**src/rtl/tff_counter_seq.sv**
```systemverilog
// tff_counter_seq
// ---------------------------------------------------------------------------
// Sequencer for a bank of WIDTH T-type flip-flops used as a loadable up/down
// counter. The controller FSM computes a per-bit toggle vector t each cycle,
// and the bank updates as q <= q ^ t. There is no direct data path into q:
// loads, steps and holds are all expressed as toggle patterns.
//
// Optional build feature (macro TFF_SEQ_AUTORELOAD_EN):
//   defined   - leaving DONE reloads q from load_val and returns to RUN,
//               so done pulses once per terminal count indefinitely.
//   undefined - leaving DONE returns to IDLE with q holding the limit.
//
// Ports:
//   clk      in   rising-edge clock
//   rst      in   asynchronous active-low reset (0 = reset)
//   start    in   begin or resume counting (IDLE/PAUSE)
//   stop     in   pause counting (RUN only)
//   up_dn    in   1 = count up, 0 = count down; sampled every cycle
//   load     in   load load_val (IDLE/PAUSE only)
//   load_val in   [WIDTH-1:0] load / reload value
//   limit    in   [WIDTH-1:0] terminal count, compared live every RUN cycle
//   q        out  [WIDTH-1:0] counter state
//   qb       out  [WIDTH-1:0] always ~q
//   busy     out  high in RUN or PAUSE
//   done     out  high exactly while the state is DONE
//   state    out  [1:0] FSM state: IDLE=00, RUN=01, PAUSE=10, DONE=11
//
// Command semantics: start/stop/load are level-sampled commands with no
// handshake. A command present at a rising edge takes effect on that edge
// and is visible on the registered outputs after it (one cycle of latency).
// Commands that are not meaningful in the current state are ignored.
// ---------------------------------------------------------------------------
module tff_counter_seq #(
  parameter int WIDTH = 4
) (
  input  logic             clk,
  input  logic             rst,
  input  logic             start,
  input  logic             stop,
  input  logic             up_dn,
  input  logic             load,
  input  logic [WIDTH-1:0] load_val,
  input  logic [WIDTH-1:0] limit,
  output logic [WIDTH-1:0] q,
  output logic [WIDTH-1:0] qb,
  output logic             busy,
  output logic             done,
  output logic [1:0]       state
);

  localparam logic [1:0] ST_IDLE  = 2'b00;
  localparam logic [1:0] ST_RUN   = 2'b01;
  localparam logic [1:0] ST_PAUSE = 2'b10;
  localparam logic [1:0] ST_DONE  = 2'b11;

  logic [1:0]       state_q;
  logic [1:0]       state_next;
  logic [WIDTH-1:0] q_reg;
  logic [WIDTH-1:0] t;
  logic [WIDTH-1:0] t_up;
  logic [WIDTH-1:0] t_dn;
  logic [WIDTH-1:0] t_load;

  // Step toggle vectors: bit i toggles when all lower bits are 1 (up)
  // or all lower bits are 0 (down). The carries are accumulated in local
  // variables so the vectors are never read back inside this block.
  always_comb begin
    logic up_c;
    logic dn_c;
    t_up = '0;
    t_dn = '0;
    up_c = 1'b1;
    dn_c = 1'b1;
    for (int i = 0; i < WIDTH; i++) begin
      t_up[i] = up_c;
      t_dn[i] = dn_c;
      up_c    = up_c & q_reg[i];
      dn_c    = dn_c & ~q_reg[i];
    end
  end

  // Toggling exactly the bits that differ turns q into load_val.
  assign t_load = q_reg ^ load_val;

  // Controller: next state and toggle vector.
  always_comb begin
    state_next = state_q;
    t          = '0;
    case (state_q)
      ST_IDLE: begin
        if (load)  t          = t_load;
        if (start) state_next = ST_RUN;
      end
      ST_RUN: begin
        // Priority: stop > terminal count > step. load is ignored here.
        if (stop) begin
          state_next = ST_PAUSE;
        end else if (q_reg == limit) begin
          state_next = ST_DONE;
        end else begin
          t = up_dn ? t_up : t_dn;
        end
      end
      ST_PAUSE: begin
        // Resuming never steps on the resume edge; stop is ignored.
        if (load)  t          = t_load;
        if (start) state_next = ST_RUN;
      end
      ST_DONE: begin
`ifdef TFF_SEQ_AUTORELOAD_EN
        t          = t_load;
        state_next = ST_RUN;
`else
        state_next = ST_IDLE;
`endif
      end
      default: state_next = ST_IDLE;
    endcase
  end

  always_ff @(posedge clk or negedge rst) begin
    if (!rst) begin
      state_q <= ST_IDLE;
      q_reg   <= '0;
    end else begin
      state_q <= state_next;
      q_reg   <= q_reg ^ t;
    end
  end

  // All outputs decode registered state only.
  assign q     = q_reg;
  assign qb    = ~q_reg;
  assign state = state_q;
  assign busy  = (state_q == ST_RUN) || (state_q == ST_PAUSE);
  assign done  = (state_q == ST_DONE);

endmodule
```
**config.mk**
```make
export PLATFORM = asap7
export DESIGN_NAME = tff_counter_seq
export DESIGN_NICKNAME = d
export VERILOG_FILES = /design/src/rtl/tff_counter_seq.sv
export SDC_FILE = /design/constraint.sdc
export NUM_CORES = 1
export LEC_CHECK = 0
export BUFFER_PORTS_ARGS = -buffer_cell BUFx2_ASAP7_75t_R
export CAP_MARGIN = 10
export CORE_AREA = 1.5 1.5 5.6 5.8
export CORNER = BC
export DETAILED_ROUTE_END_ITERATION = 8
export DIE_AREA = 0 0 7.1 7.3
export GPL_TIMING_DRIVEN = 0
export MAX_ROUTING_LAYER = M5
export PLACE_DENSITY_LB_ADDON = 0.1
export SETUP_SLACK_MARGIN = 5.0
export SLEW_MARGIN = 20
export SYNTH_ARGS = -nofsm -noshare
export SYNTH_HDL_FRONTEND = slang
export SYNTH_SLANG_ARGS = --single-unit
export TNS_END_PERCENT = 100
```
**constraint.sdc**
```tcl
# times in ps, capacitances in fF
create_clock -name clk -period 230 [get_ports clk]
set_input_delay 46 -clock clk [delete_from_list [all_inputs] [get_ports clk]]
set_output_delay 46 -clock clk [all_outputs]
set_load 2 [all_outputs]
```
==> summary.txt, run 1 <==
Status
  • Status: completed

CTS
  • Root buf cell: BUFx2
  • Clk buf depth: 2
  • Clock buffer count from CTS: 3
  • CTS sink cnt: 6
  • Clock-pin slew on the worst setup and hold paths: between 8 and 9 ps
  • H-tree depth: 1
  • Hold_buf cts: 0
  • CTS tree: built
  • Post-CTS Setup Inserts: 0
  • Clock Latency Late Sink: 26 ps
  • Cts repair resizes: 0

Synth
  • Post-synth ARST share: 1.00
  • Adder-cell share of the synthesized area: 0
  • Synth Register Bits: 6
  • Mapped Cells: 57
  • Mean area per synthesized cell: 0.126 um2
  • Sequential fraction of the synthesis area: 0.316
  • Simple-Gate Fraction of Synth Area: 0.225
  • Post-synthesis compound-gate area fraction: 0.211
  • Warnings, synthesis: 1
  • Main combinational cell family by area after synthesis: simple AND/OR/NAND/NOR gates
  • Xor and xnor area share after synthesis: 0.136
  • Yosys cell types: 23
  • Top_reg_cell synth: DFFASRHQNx1
  • Syn Std Cell Area: 7.20 um2

Die
  • Die width: just over 7 um
  • Rows: 15
  • Io pins: 26
  • Die ar.: 51.8 um2
  • CORE AREA: 16.4 um2
  • Initial Util: 0.439
  • Die Span Y: approximately 7.3 um

Final layout
  • Number of flip-flops in the largest register: 4
  • Area Overhead vs Synth: 43.5%
  • Share of layout cells above drive strength 1: 0.533
  • Most frequent cells in the layout: 28 x BUFx2, 8 x INVx1, 6 x DFFASRHQNx1, 6 x TIEHIx1
  • N_diodes: 0
  • Nets: 106
  • Most common cell after layout, fill and taps aside: BUFx2

Timing
  • Setup violators final: 0
  • Hold Fails Final Rpt: 0
  • Final clock skew: between 1 and 1.5 ps
  • Final hold slack: 15.0 ps
  • Fin crit period: a little under 200 ps
  • Slew @ Worst Pin: 57.1 ps
  • F_max: just over 5000 MHz
  • Final period util: 0.839
  • Final TNS setup: 0 ps
  • Rel. slew slack: 0.822
  • Slew Limit Fails: 0
  • RSZ-0062 raised after global routing: false

Drt
  • Via count: about 580
  • Final ANT Viol Nets: 0
  • Avg WL per Cell: about 1.2 um
  • Final WL: around 150 um
  • Drt via density: 4.86
  • DRC viols: 0
  • 1st-iter DRT viols: 1
  • Drt first pass iters: 3

Worst setup path
  • Worst Reg-to-Reg Cells: 6
  • Crit-path max FO: 8
  • Worst EP required: around 240 ps
  • Setup crit end kind: flip-flop
  • Worst setup path class: reg -> reg
  • Crit Reg-Reg Endpoint: q[0]
  • FF-to-FF setup slack: 37 ps
  • Worst r2r src: q[2]
  • Arr. time, crit path: ~210 ps
  • Critical Path Start Type: flip-flop

GRT
  • GRT Total Usage: 0.0488
  • First-pass GRT wire length: 237 um
  • M2 Use GR: 0.0812
  • M4 usage: 0.00487
  • Vias in the first global route: 592
  • Global route overflow: 0
  • Largest net degree at the start of global routing: 9
  • Global routing's busiest layer: M2
  • M3 usage: 0.0687

Pwr
  • Power Dens Cells: 32000 nW/um2
  • Leak Pwr: 5.51 nW
  • Peak supply drop: 6580 uV

Placed design
  • Post-DP HPWL: roughly 130 um
  • Port bufs: 25
  • Final GP Congestion: around 0.55

Job
  • Maxcap violations: 0

Worst hold path
  • Type of the tightest min-delay check: in -> async
## cells by family after synthesis
group | Yosys count
AOI/OAI and AO/OA | 14
xor gates and xnor gates | 6
buffers and inverters | 12
DFF | 6
other | 1
and+or+nand+nor | 18
## metal layers
| layer | share of wire | vias to the layer above | wire length, um |
|---|---|---|---|
| M4 | 0.061 | 14 | 9 |
| M5 | 0.068 | 0 | 10 |
| M1 | - | 246 | - |
| M6 | 0 | 0 | 0 |
| M3 | 0.43 | 31 | 63 |
| M2 | 0.43 | 292 | 64 |
| M7 | 0 | - | 0 |
## metrics by stage
step	util	std cells	cell area, um2	power (mW)	setup WS (ps)
floorplan	-	62	7.42	0.245	40.3
global placement	0.617	117	10.1	0.302	37.5
detailed placement	0.617	117	10.1	0.304	37.4
CTS	0.630	120	10.3	0.334	36.5
global route	0.630	120	10.3	0.345	32.1
finish	0.630	120	10.3	0.331	37.0
## cell type report
cell class / count / area [um2]
well taps: 30 / 0.875
inverters: 10 / 0.481
flip-flops and latches: 6 / 2.27
tie cells: 6 / 0.262
clock buffers: 3 / 0.219
fillers: 112 / 6.07
multi-input cells: 38 / 4.11
repair buffers: 25 / 1.82
plain buffers: 2 / 0.292
## synth_stat cells (all sizes together), types with 2 or more instances
master / n / area [um2]
INV: 10 / 0.481
DFFASRHQN: 6 / 2.27
AO21: 5 / 0.467
XOR2: 5 / 0.816
OA21: 4 / 0.408
OR3: 4 / 0.350
NAND2: 3 / 0.262
NOR2: 3 / 0.262
AND3: 2 / 0.175
AND4: 2 / 0.204
BUF: 2 / 0.292
OA211: 2 / 0.233
OAI21: 2 / 0.233
OR2: 2 / 0.175
## power by group
| group | internal, mW | switching, mW |
|---|---|---|
| Clock | 0.0173 | 0.0131 |
| Combinational | 0.119 | 0.0845 |
| Sequential | 0.0633 | 0.0341 |
| Total | 0.199 | 0.132 |
## how the worst max path moves through the flow
| stage | start | end | depth (start not counted) |
|---|---|---|---|
| 6_report | q[2] | q[0] | 6 |
| 5_1_grt | q[2] | q[0] | 6 |
| 4_1_cts | q[2] | q[0] | 6 |
| 3_5_place_dp | q[2] | q[0] | 6 |
| 3_3_place_gp | q[2] | q[0] | 6 |
| 2_1_floorplan | q[2] | q[0] | 6 |
## critical path: stages (launching register included)
cell         delay [ps]
DFFASRHQNx1          58
XOR2x2               33
AND4x1               25
OR2x2                17
BUFx6f               14
OA211x2              20
AO21x2               12
Note: power is estimated with default switching activity, not from simulation.
==> inputs of run 2 (changes only) <==
- clock period: 230 -> 180 ps (I/O delays scaled with it)
==> run 2 against run 1 <==
- sequential power up 5%
- clock-buffer cell count is the same
- fmax is 11% higher
- die area stayed put
- largest cell class unchanged
- largest power group unchanged
==> summary.txt, run 2 (synthesis results as in run 1) <==
Status
  • Status: completed (unchanged)

Timing
  • Final clock skew: 0.951 ps (was 1.08 ps)
  • Hold Fails Final Rpt: 0 (unchanged)
  • Setup slack after layout: 5.84 ps (was 37.0 ps)
  • Rel. slew slack: 0.856 (was 0.822)
  • Fin crit period: 174 ps (was 193 ps)
  • F_max: 5740 MHz (was 5180 MHz)
  • RSZ-0062 raised after global routing: true (was false)
  • Final TNS setup: 0 ps (unchanged)
  • Final hold slack: 5.90 ps (was 15.0 ps)
  • Slew @ Worst Pin: 46.0 ps (was 57.1 ps)
  • Slew Limit Fails: 0 (unchanged)
  • Final period util: 0.968 (was 0.839)
  • Setup violators final: 0 (unchanged)

Pwr
  • Leak Pwr: 5.78 nW (was 5.51 nW)
  • Switching Share: 0.390 (was 0.398)
  • Switch Pwr: 0.175 mW (was 0.132 mW)
  • Peak supply drop: 8440 uV (was 6580 uV)
  • Combinational Power Share: 0.687 (was 0.614)
  • Pint: 0.274 mW (was 0.199 mW)
  • Flop pwr share: 0.227 (was 0.294)
  • Power Dens Cells: 42000 nW/um2 (was 32000 nW/um2)
  • Clock network power share: 0.087 (was 0.092)
  • Pwr Total: 0.449 mW (was 0.331 mW)

CTS
  • Clock buffer count from CTS: 3 (unchanged)
  • H-tree depth: 1 (unchanged)
  • CTS tree: built (unchanged)
  • CTS sink cnt: 6 (unchanged)
  • Root buf cell: BUFx2 (unchanged)
  • Clock-pin slew on the worst setup and hold paths: 9 ps (about the same)
  • Hold_buf cts: 0 (unchanged)
  • Clock Latency Late Sink: 26 ps (about the same)
  • Clk buf depth: 2 (unchanged)

Final layout
  • Finished layout cell area: 10.7 um2 (was 10.3 um2)
  • Non-Filler Instances: 124 (was 120)
  • Fin util: 0.652 (was 0.630)
  • Most frequent cells in the layout: 28 x BUFx2, 8 x INVx1, 6 x DFFASRHQNx1, 6 x TIEHIx1 (unchanged)
  • Number of flip-flops in the largest register: 4 (unchanged)
  • Share of layout cells above drive strength 1: 0.553 (was 0.533)
  • Nets: 110 (was 106)
  • N_diodes: 0 (unchanged)
  • Layout fillers: 105 (was 112)
  • Most common cell after layout, fill and taps aside: BUFx2 (unchanged)
  • Area Overhead vs Synth: 48.4% (was 43.5%)

Worst setup path
  • CP max stage delay: 46 ps (was 58 ps)
  • Crit-path max FO: 8 (unchanged)
  • Crit path cell chain: XOR2x2 > AND4x1 > OR2x2 > BUFx6f > OA211x2 > AO21x2 (unchanged)
  • Worst setup path class: reg -> reg (unchanged)
  • CP max stage cell: DFFASRHQNx1 (unchanged)
  • Arr. time, crit path: 187 ps (was 206 ps)
  • Worst EP required: 193 ps (was 243 ps)
  • Critical Path Start Type: flip-flop (unchanged)
  • Setup crit end kind: flip-flop (unchanged)

Worst hold path
  • Type of the tightest min-delay check: in -> async (unchanged)

Drt
  • Drt via density: 5.02 (was 4.86)
  • Drt first pass iters: 2 (was 3)
  • Final ANT Viol Nets: 0 (unchanged)
  • Final WL: 164 um (was 148 um)
  • DRC viols: 0 (unchanged)
  • Avg WL per Cell: 1.32 um (was 1.23 um)
  • 1st-iter DRT viols: 1 (unchanged)
  • Via count: 623 (was 583)

Die
  • Rows: 15 (unchanged)
  • Io pins: 26 (unchanged)
  • Die ar.: 51.8 um2 (unchanged)
  • Die Span Y: 7.30 um (unchanged)
  • CORE AREA: 16.4 um2 (unchanged)
  • Initial Util: 0.439 (unchanged)
  • Die width: 7.10 um (unchanged)

GRT
  • Largest net degree at the start of global routing: 9 (unchanged)
  • Vias in the first global route: 643 (was 592)
  • GRT Total Usage: 0.0536 (was 0.0488)
  • First-pass GRT wire length: 260 um (was 237 um)
  • Global route overflow: 0 (unchanged)

Job
  • Maxcap violations: 0 (unchanged)

Placed design
  • Post-DP HPWL: 135 um (was 134 um)
  • Pre-CTS worst setup slack: -9.89 ps (was 37.4 ps)
  • Placed cells: 117 (unchanged)
  • Placed instance area: 10.1 um2 (unchanged)
  • Final GP Congestion: 0.559 (was 0.548)
  • Port bufs: 25 (unchanged)
-- run 2: cell count changes in the layout (fill, tap and decap cells not counted), sizes merged --
cell / delta
BUF: +4
-- run 2: layer usage --
metal / vias to the layer above / share of wire / routed length, um / GRT usage
M7: - / 0 / 0 / -
M1: 254 / - / - / -
M3: 37 / 0.48 / 78 / 0.0807
M2: 316 / 0.35 / 57 / 0.0743
M6: 0 / 0 / 0 / -
M4: 16 / 0.043 / 7 / 0.00892
M5: 0 / 0.12 / 20 / 0.0390
-- run 2: critical path: cells and delay by family (launching register included) --
family | cells | cell delay [ps]
simple gates | 2 | 41
buf+inv | 1 | 14
flops | 1 | 46
xor+xnor | 1 | 27
compound gates | 2 | 32
-- run 2: worst paths after layout --
path | start | endpoint | slack [ps] | depth (start not counted)
max | q[1] | q[0] | 6 | 6
min | rst | state[0] | 6 | 1
max reg2reg | q[1] | q[0] | 6 | 6
min reg2reg | state[0] | state[0] | 64 | 3
max in group asynchronous | rst | q[1] | 164 | 1
min in group clk | start | state[0] | 24 | 3
-- run 2: cell type report --
type	count	area, um2	share of cell area
plain buffers	2	0.292	0.0273
multi-input cells	38	4.11	0.385
inverters	10	0.481	0.0450
flip-flops and latches	6	2.27	0.213
clock buffers	3	0.219	0.0205
repair buffers	29	2.17	0.203
well taps	30	0.875	0.0819
tie cells	6	0.262	0.0246
-- run 2: power by group through the flow --
stage | clock network, mW | registers [mW] | logic [mW]
6_report | 0.0389 | 0.102 | 0.308
5_1_grt | 0.0410 | 0.103 | 0.322
4_1_cts | 0.0388 | 0.102 | 0.311
3_5_place_dp | 0 | 0.127 | 0.261
3_3_place_gp | 0 | 0.127 | 0.260
2_1_floorplan | 0 | 0.129 | 0.184
-- run 2: repair_timing --
| action | 4_1_cts | 5_1_grt |
|---|---|---|
| pin swaps | 0 | 1 |
| endpoints found under the hold margin | 0 | 0 |
| endpoints found under the setup margin | 4 | 1 |
| setup buffers | 4 | 0 |
| gates resized for setup | 0 | 0 |
==> inputs of run 3 (changes only) <==
- ABC_AREA: default -> 1
- CORE_AREA: 1.5 1.5 5.6 5.8 -> default
- CORE_MARGIN: default -> 1.5
- CORE_UTILIZATION: default -> 49
- DIE_AREA: 0 0 7.1 7.3 -> default
==> run 3 against run 2 <==
- hold slack got worse by 1.3 ps
- die area rose by 4.0%
- cell area rose by 16%
- first-iteration DRC count rose to 15 times the previous value
- non-clock buffer count fell by 2
- setup slack improved by 8.6 ps
- utilization rose by 5.6 points
- final cell count rose by 8.9%
- sequential power rose by 9.8%
- sequential cell count did not move
- combinational power rose by 39%
- via count rose by 6.9%
- critical endpoint unchanged
- largest power group unchanged
==> summary.txt, run 3 <==
CTS
  • Clk buf depth: 2 (unchanged)
  • Clock Latency Late Sink: 26 ps (about the same)
  • Clock buffer count from CTS: 3 (unchanged)
  • H-tree depth: 1 (unchanged)
  • Hold_buf cts: 0 (unchanged)
  • Root buf cell: BUFx2 (unchanged)
  • CTS sink cnt: 6 (unchanged)
  • Cts repair resizes: 0 (unchanged)
  • CTS tree: built (unchanged)
  • Post-CTS Setup Inserts: 0 (was 4)
  • Clock-pin slew on the worst setup and hold paths: 9 ps (about the same)

Worst setup path
  • Family with the most delay on the worst path: flip-flops (unchanged)
  • Worst setup path class: reg -> reg (unchanged)
  • Crit path cell chain: XNOR2x2 > NOR2x1 > AOI21x1 > NOR2x1 > AOI21x1 (was XOR2x2 > AND4x1 > OR2x2 > BUFx6f > OA211x2 > AO21x2)
  • Arr. time, crit path: 178 ps (was 187 ps)
  • Crit-path max FO: 6 (was 8)
  • WP buf/inv: 0 (was 1)
  • CP max stage cell: DFFASRHQNx1 (unchanged)
  • CP max stage delay: 59 ps (was 46 ps)
  • Setup crit end kind: flip-flop (unchanged)
  • Worst EP required: 192 ps (was 193 ps)
  • Critical Path Start Type: flip-flop (unchanged)

Final layout
  • Non-Filler Instances: 135 (was 124)
  • Reg area: 2.27 um2 (unchanged)
  • Layout fillers: 115 (was 105)
  • Number of flip-flops in the largest register: 4 (unchanged)
  • Share of layout cells above drive strength 1: 0.457 (was 0.553)
  • Multi-input gate area: 5.83 um2 (was 4.11 um2)
  • Nets: 121 (was 110)
  • Most common cell after layout, fill and taps aside: BUFx2 (unchanged)
  • Most frequent cells in the layout: 28 x BUFx2, 14 x NOR2x1, 8 x INVx1 (was 28 x BUFx2, 8 x INVx1, 6 x DFFASRHQNx1, 6 x TIEHIx1)
  • Area Overhead vs Synth: 33.9% (was 48.4%)
  • N_diodes: 0 (unchanged)

Timing
  • Rel. slew slack: 0.843 (was 0.856)
  • F_max: 6040 MHz (was 5740 MHz)
  • Hold Fails Final Rpt: 0 (unchanged)
  • Final TNS setup: 0 ps (unchanged)
  • Final clock skew: 0.993 ps (was 0.951 ps)
  • Final period util: 0.920 (was 0.968)
  • Slew Limit Fails: 0 (unchanged)
  • Slew @ Worst Pin: 50.2 ps (was 46.0 ps)
  • RSZ-0062 raised after global routing: false (was true)
  • Setup violators final: 0 (unchanged)
  • Fin crit period: 166 ps (was 174 ps)

Synth
  • Mean area per synthesized cell: 0.128 um2 (was 0.126 um2)
  • Synth top area share: 0.246 (was 0.316)
  • Sequential fraction of the synthesis area: 0.246 (was 0.316)
  • Top_reg_cell synth: DFFASRHQNx1 (unchanged)
  • Mapped Cells: 72 (was 57)
  • Yosys cell types: 20 (was 23)
  • Top-count cell post-synth: NOR2x1 (was INVx1)
  • Synth Register Bits: 6 (unchanged)
  • Largest area contributor in the netlist: DFFASRHQNx1 (unchanged)
  • Post-synth ARST share: 1.00 (unchanged)
  • Syn Std Cell Area: 9.24 um2 (was 7.20 um2)
  • Area contributors post-synth: DFFASRHQNx1 25%, NOR2x1 13%, XNOR2x2 8.7% (was DFFASRHQNx1 32%, XOR2x2 8.9%, OA21x2 5.7%)
  • Synth top cells by count: 14 x NOR2x1, 8 x INVx1, 6 x DFFASRHQNx1 (was 8 x INVx1, 6 x DFFASRHQNx1, 4 x OA21x2, 4 x OR3x1, 4 x XOR2x2)
  • Warnings, synthesis: 1 (unchanged)

Drt
  • Drt first pass iters: 2 (unchanged)
  • Drt via density: 4.93 (was 5.02)
  • Avg WL per Cell: 1.33 um (was 1.32 um)
  • Via count: 666 (was 623)
  • Final ANT Viol Nets: 0 (unchanged)
  • 1st-iter DRT viols: 15 (was 1)
  • DRC viols: 0 (unchanged)
  • Final WL: 179 um (was 164 um)

Placed design
  • Final GP Congestion: 0.526 (was 0.559)
  • Port bufs: 25 (unchanged)
  • Post-DP HPWL: 156 um (was 135 um)
  • Placed cells: 132 (was 117)

Pwr
  • Leak Pwr: 6.63 nW (was 5.78 nW)
  • Power Dens Cells: 46900 nW/um2 (was 42000 nW/um2)
  • Pwr Total: 0.580 mW (was 0.449 mW)
  • Peak supply drop: 12800 uV (was 8440 uV)

Status
  • Status: completed (unchanged)

GRT
  • Largest net degree at the start of global routing: 9 (unchanged)
  • First-pass GRT wire length: 291 um (was 260 um)
  • GRT Total Usage: 0.0590 (was 0.0536)
  • Global route overflow: 0 (unchanged)
  • Vias in the first global route: 712 (was 643)

Die
  • Initial Util: 0.528 (was 0.439)
  • Die ar.: 53.9 um2 (was 51.8 um2)
  • Die Span Y: 7.34 um (was 7.30 um)
  • Die width: 7.34 um (was 7.10 um)
  • Rows: 15 (unchanged)
  • Io pins: 26 (unchanged)
  • CORE AREA: 17.5 um2 (was 16.4 um2)

Job
  • Maxcap violations: 0 (unchanged)

Worst hold path
  • Type of the tightest min-delay check: in -> async (unchanged)
==> run 3: cell types whose count changed after synthesis, sizes merged, moves of 3 or more <==
cell | before | now
XNOR2 | 1 | 5
OR3 | 4 | 0
NOR3 | 0 | 3
NOR2 | 3 | 15
OA21 | 4 | 0
AOI21 | 0 | 5
==> run 3: logic make-up after synthesis <==
family	Yosys count	share of synthesized area
flip-flops	6	0.246
XOR/XNOR	10	0.174
AND/OR/NAND/NOR	26	0.297
buffers and inverters	15	0.118
other	1	0.00473
AO/OA/AOI/OAI	14	0.161
==> run 3: final timing paths <==
check                      startpoint  depth (start not counted)       end  slack [ps]
hold / removal                    rst                          1  state[0]           5
setup reg to reg                 q[3]                          5      q[0]          14
setup / recovery                 q[3]                          5      q[0]          14
hold reg to reg              state[0]                          2  state[0]          60
min in group clk                start                          2  state[0]          25
max in group asynchronous         rst                          1      q[1]         165
==> run 3: layout make-up <==
type / count / area share
Inverter: 11 / 0.0506
Multi-Input combinational cell: 50 / 0.471
Sequential cell: 6 / 0.184
Tie cell: 6 / 0.0212
Clock buffer: 3 / 0.0177
Timing Repair Buffer: 25 / 0.147
Buffer: 4 / 0.0377
Tap cell: 30 / 0.0707
==> run 3: routing by layer <==
metal	wire length, um	global-route usage	vias to the layer above
M6	0	-	0
M5	14	0.0262	0
M3	87	0.0987	36
M1	-	-	279
M2	62	0.0782	337
M7	0	-	-
M4	15	0.0169	14
==> run 3: metrics by stage <==
step,cell area [um2],setup WS [ps],hold slack [ps],utilization
global placement,12.2,18.7,40.4,0.695
CTS,12.4,13.8,4.55,0.708
floorplan,9.46,17.9,19.1,-
detailed placement,12.2,15.3,39.7,0.695
finish,12.4,14.5,4.55,0.708
global route,12.4,7.91,3.42,0.708
==> run 3: power breakdown <==
group          switching [mW]  total, mW  internal, mW
logic                   0.220      0.428         0.207
clock network          0.0180     0.0401        0.0221
registers              0.0282      0.112        0.0842
total                   0.266      0.580         0.314
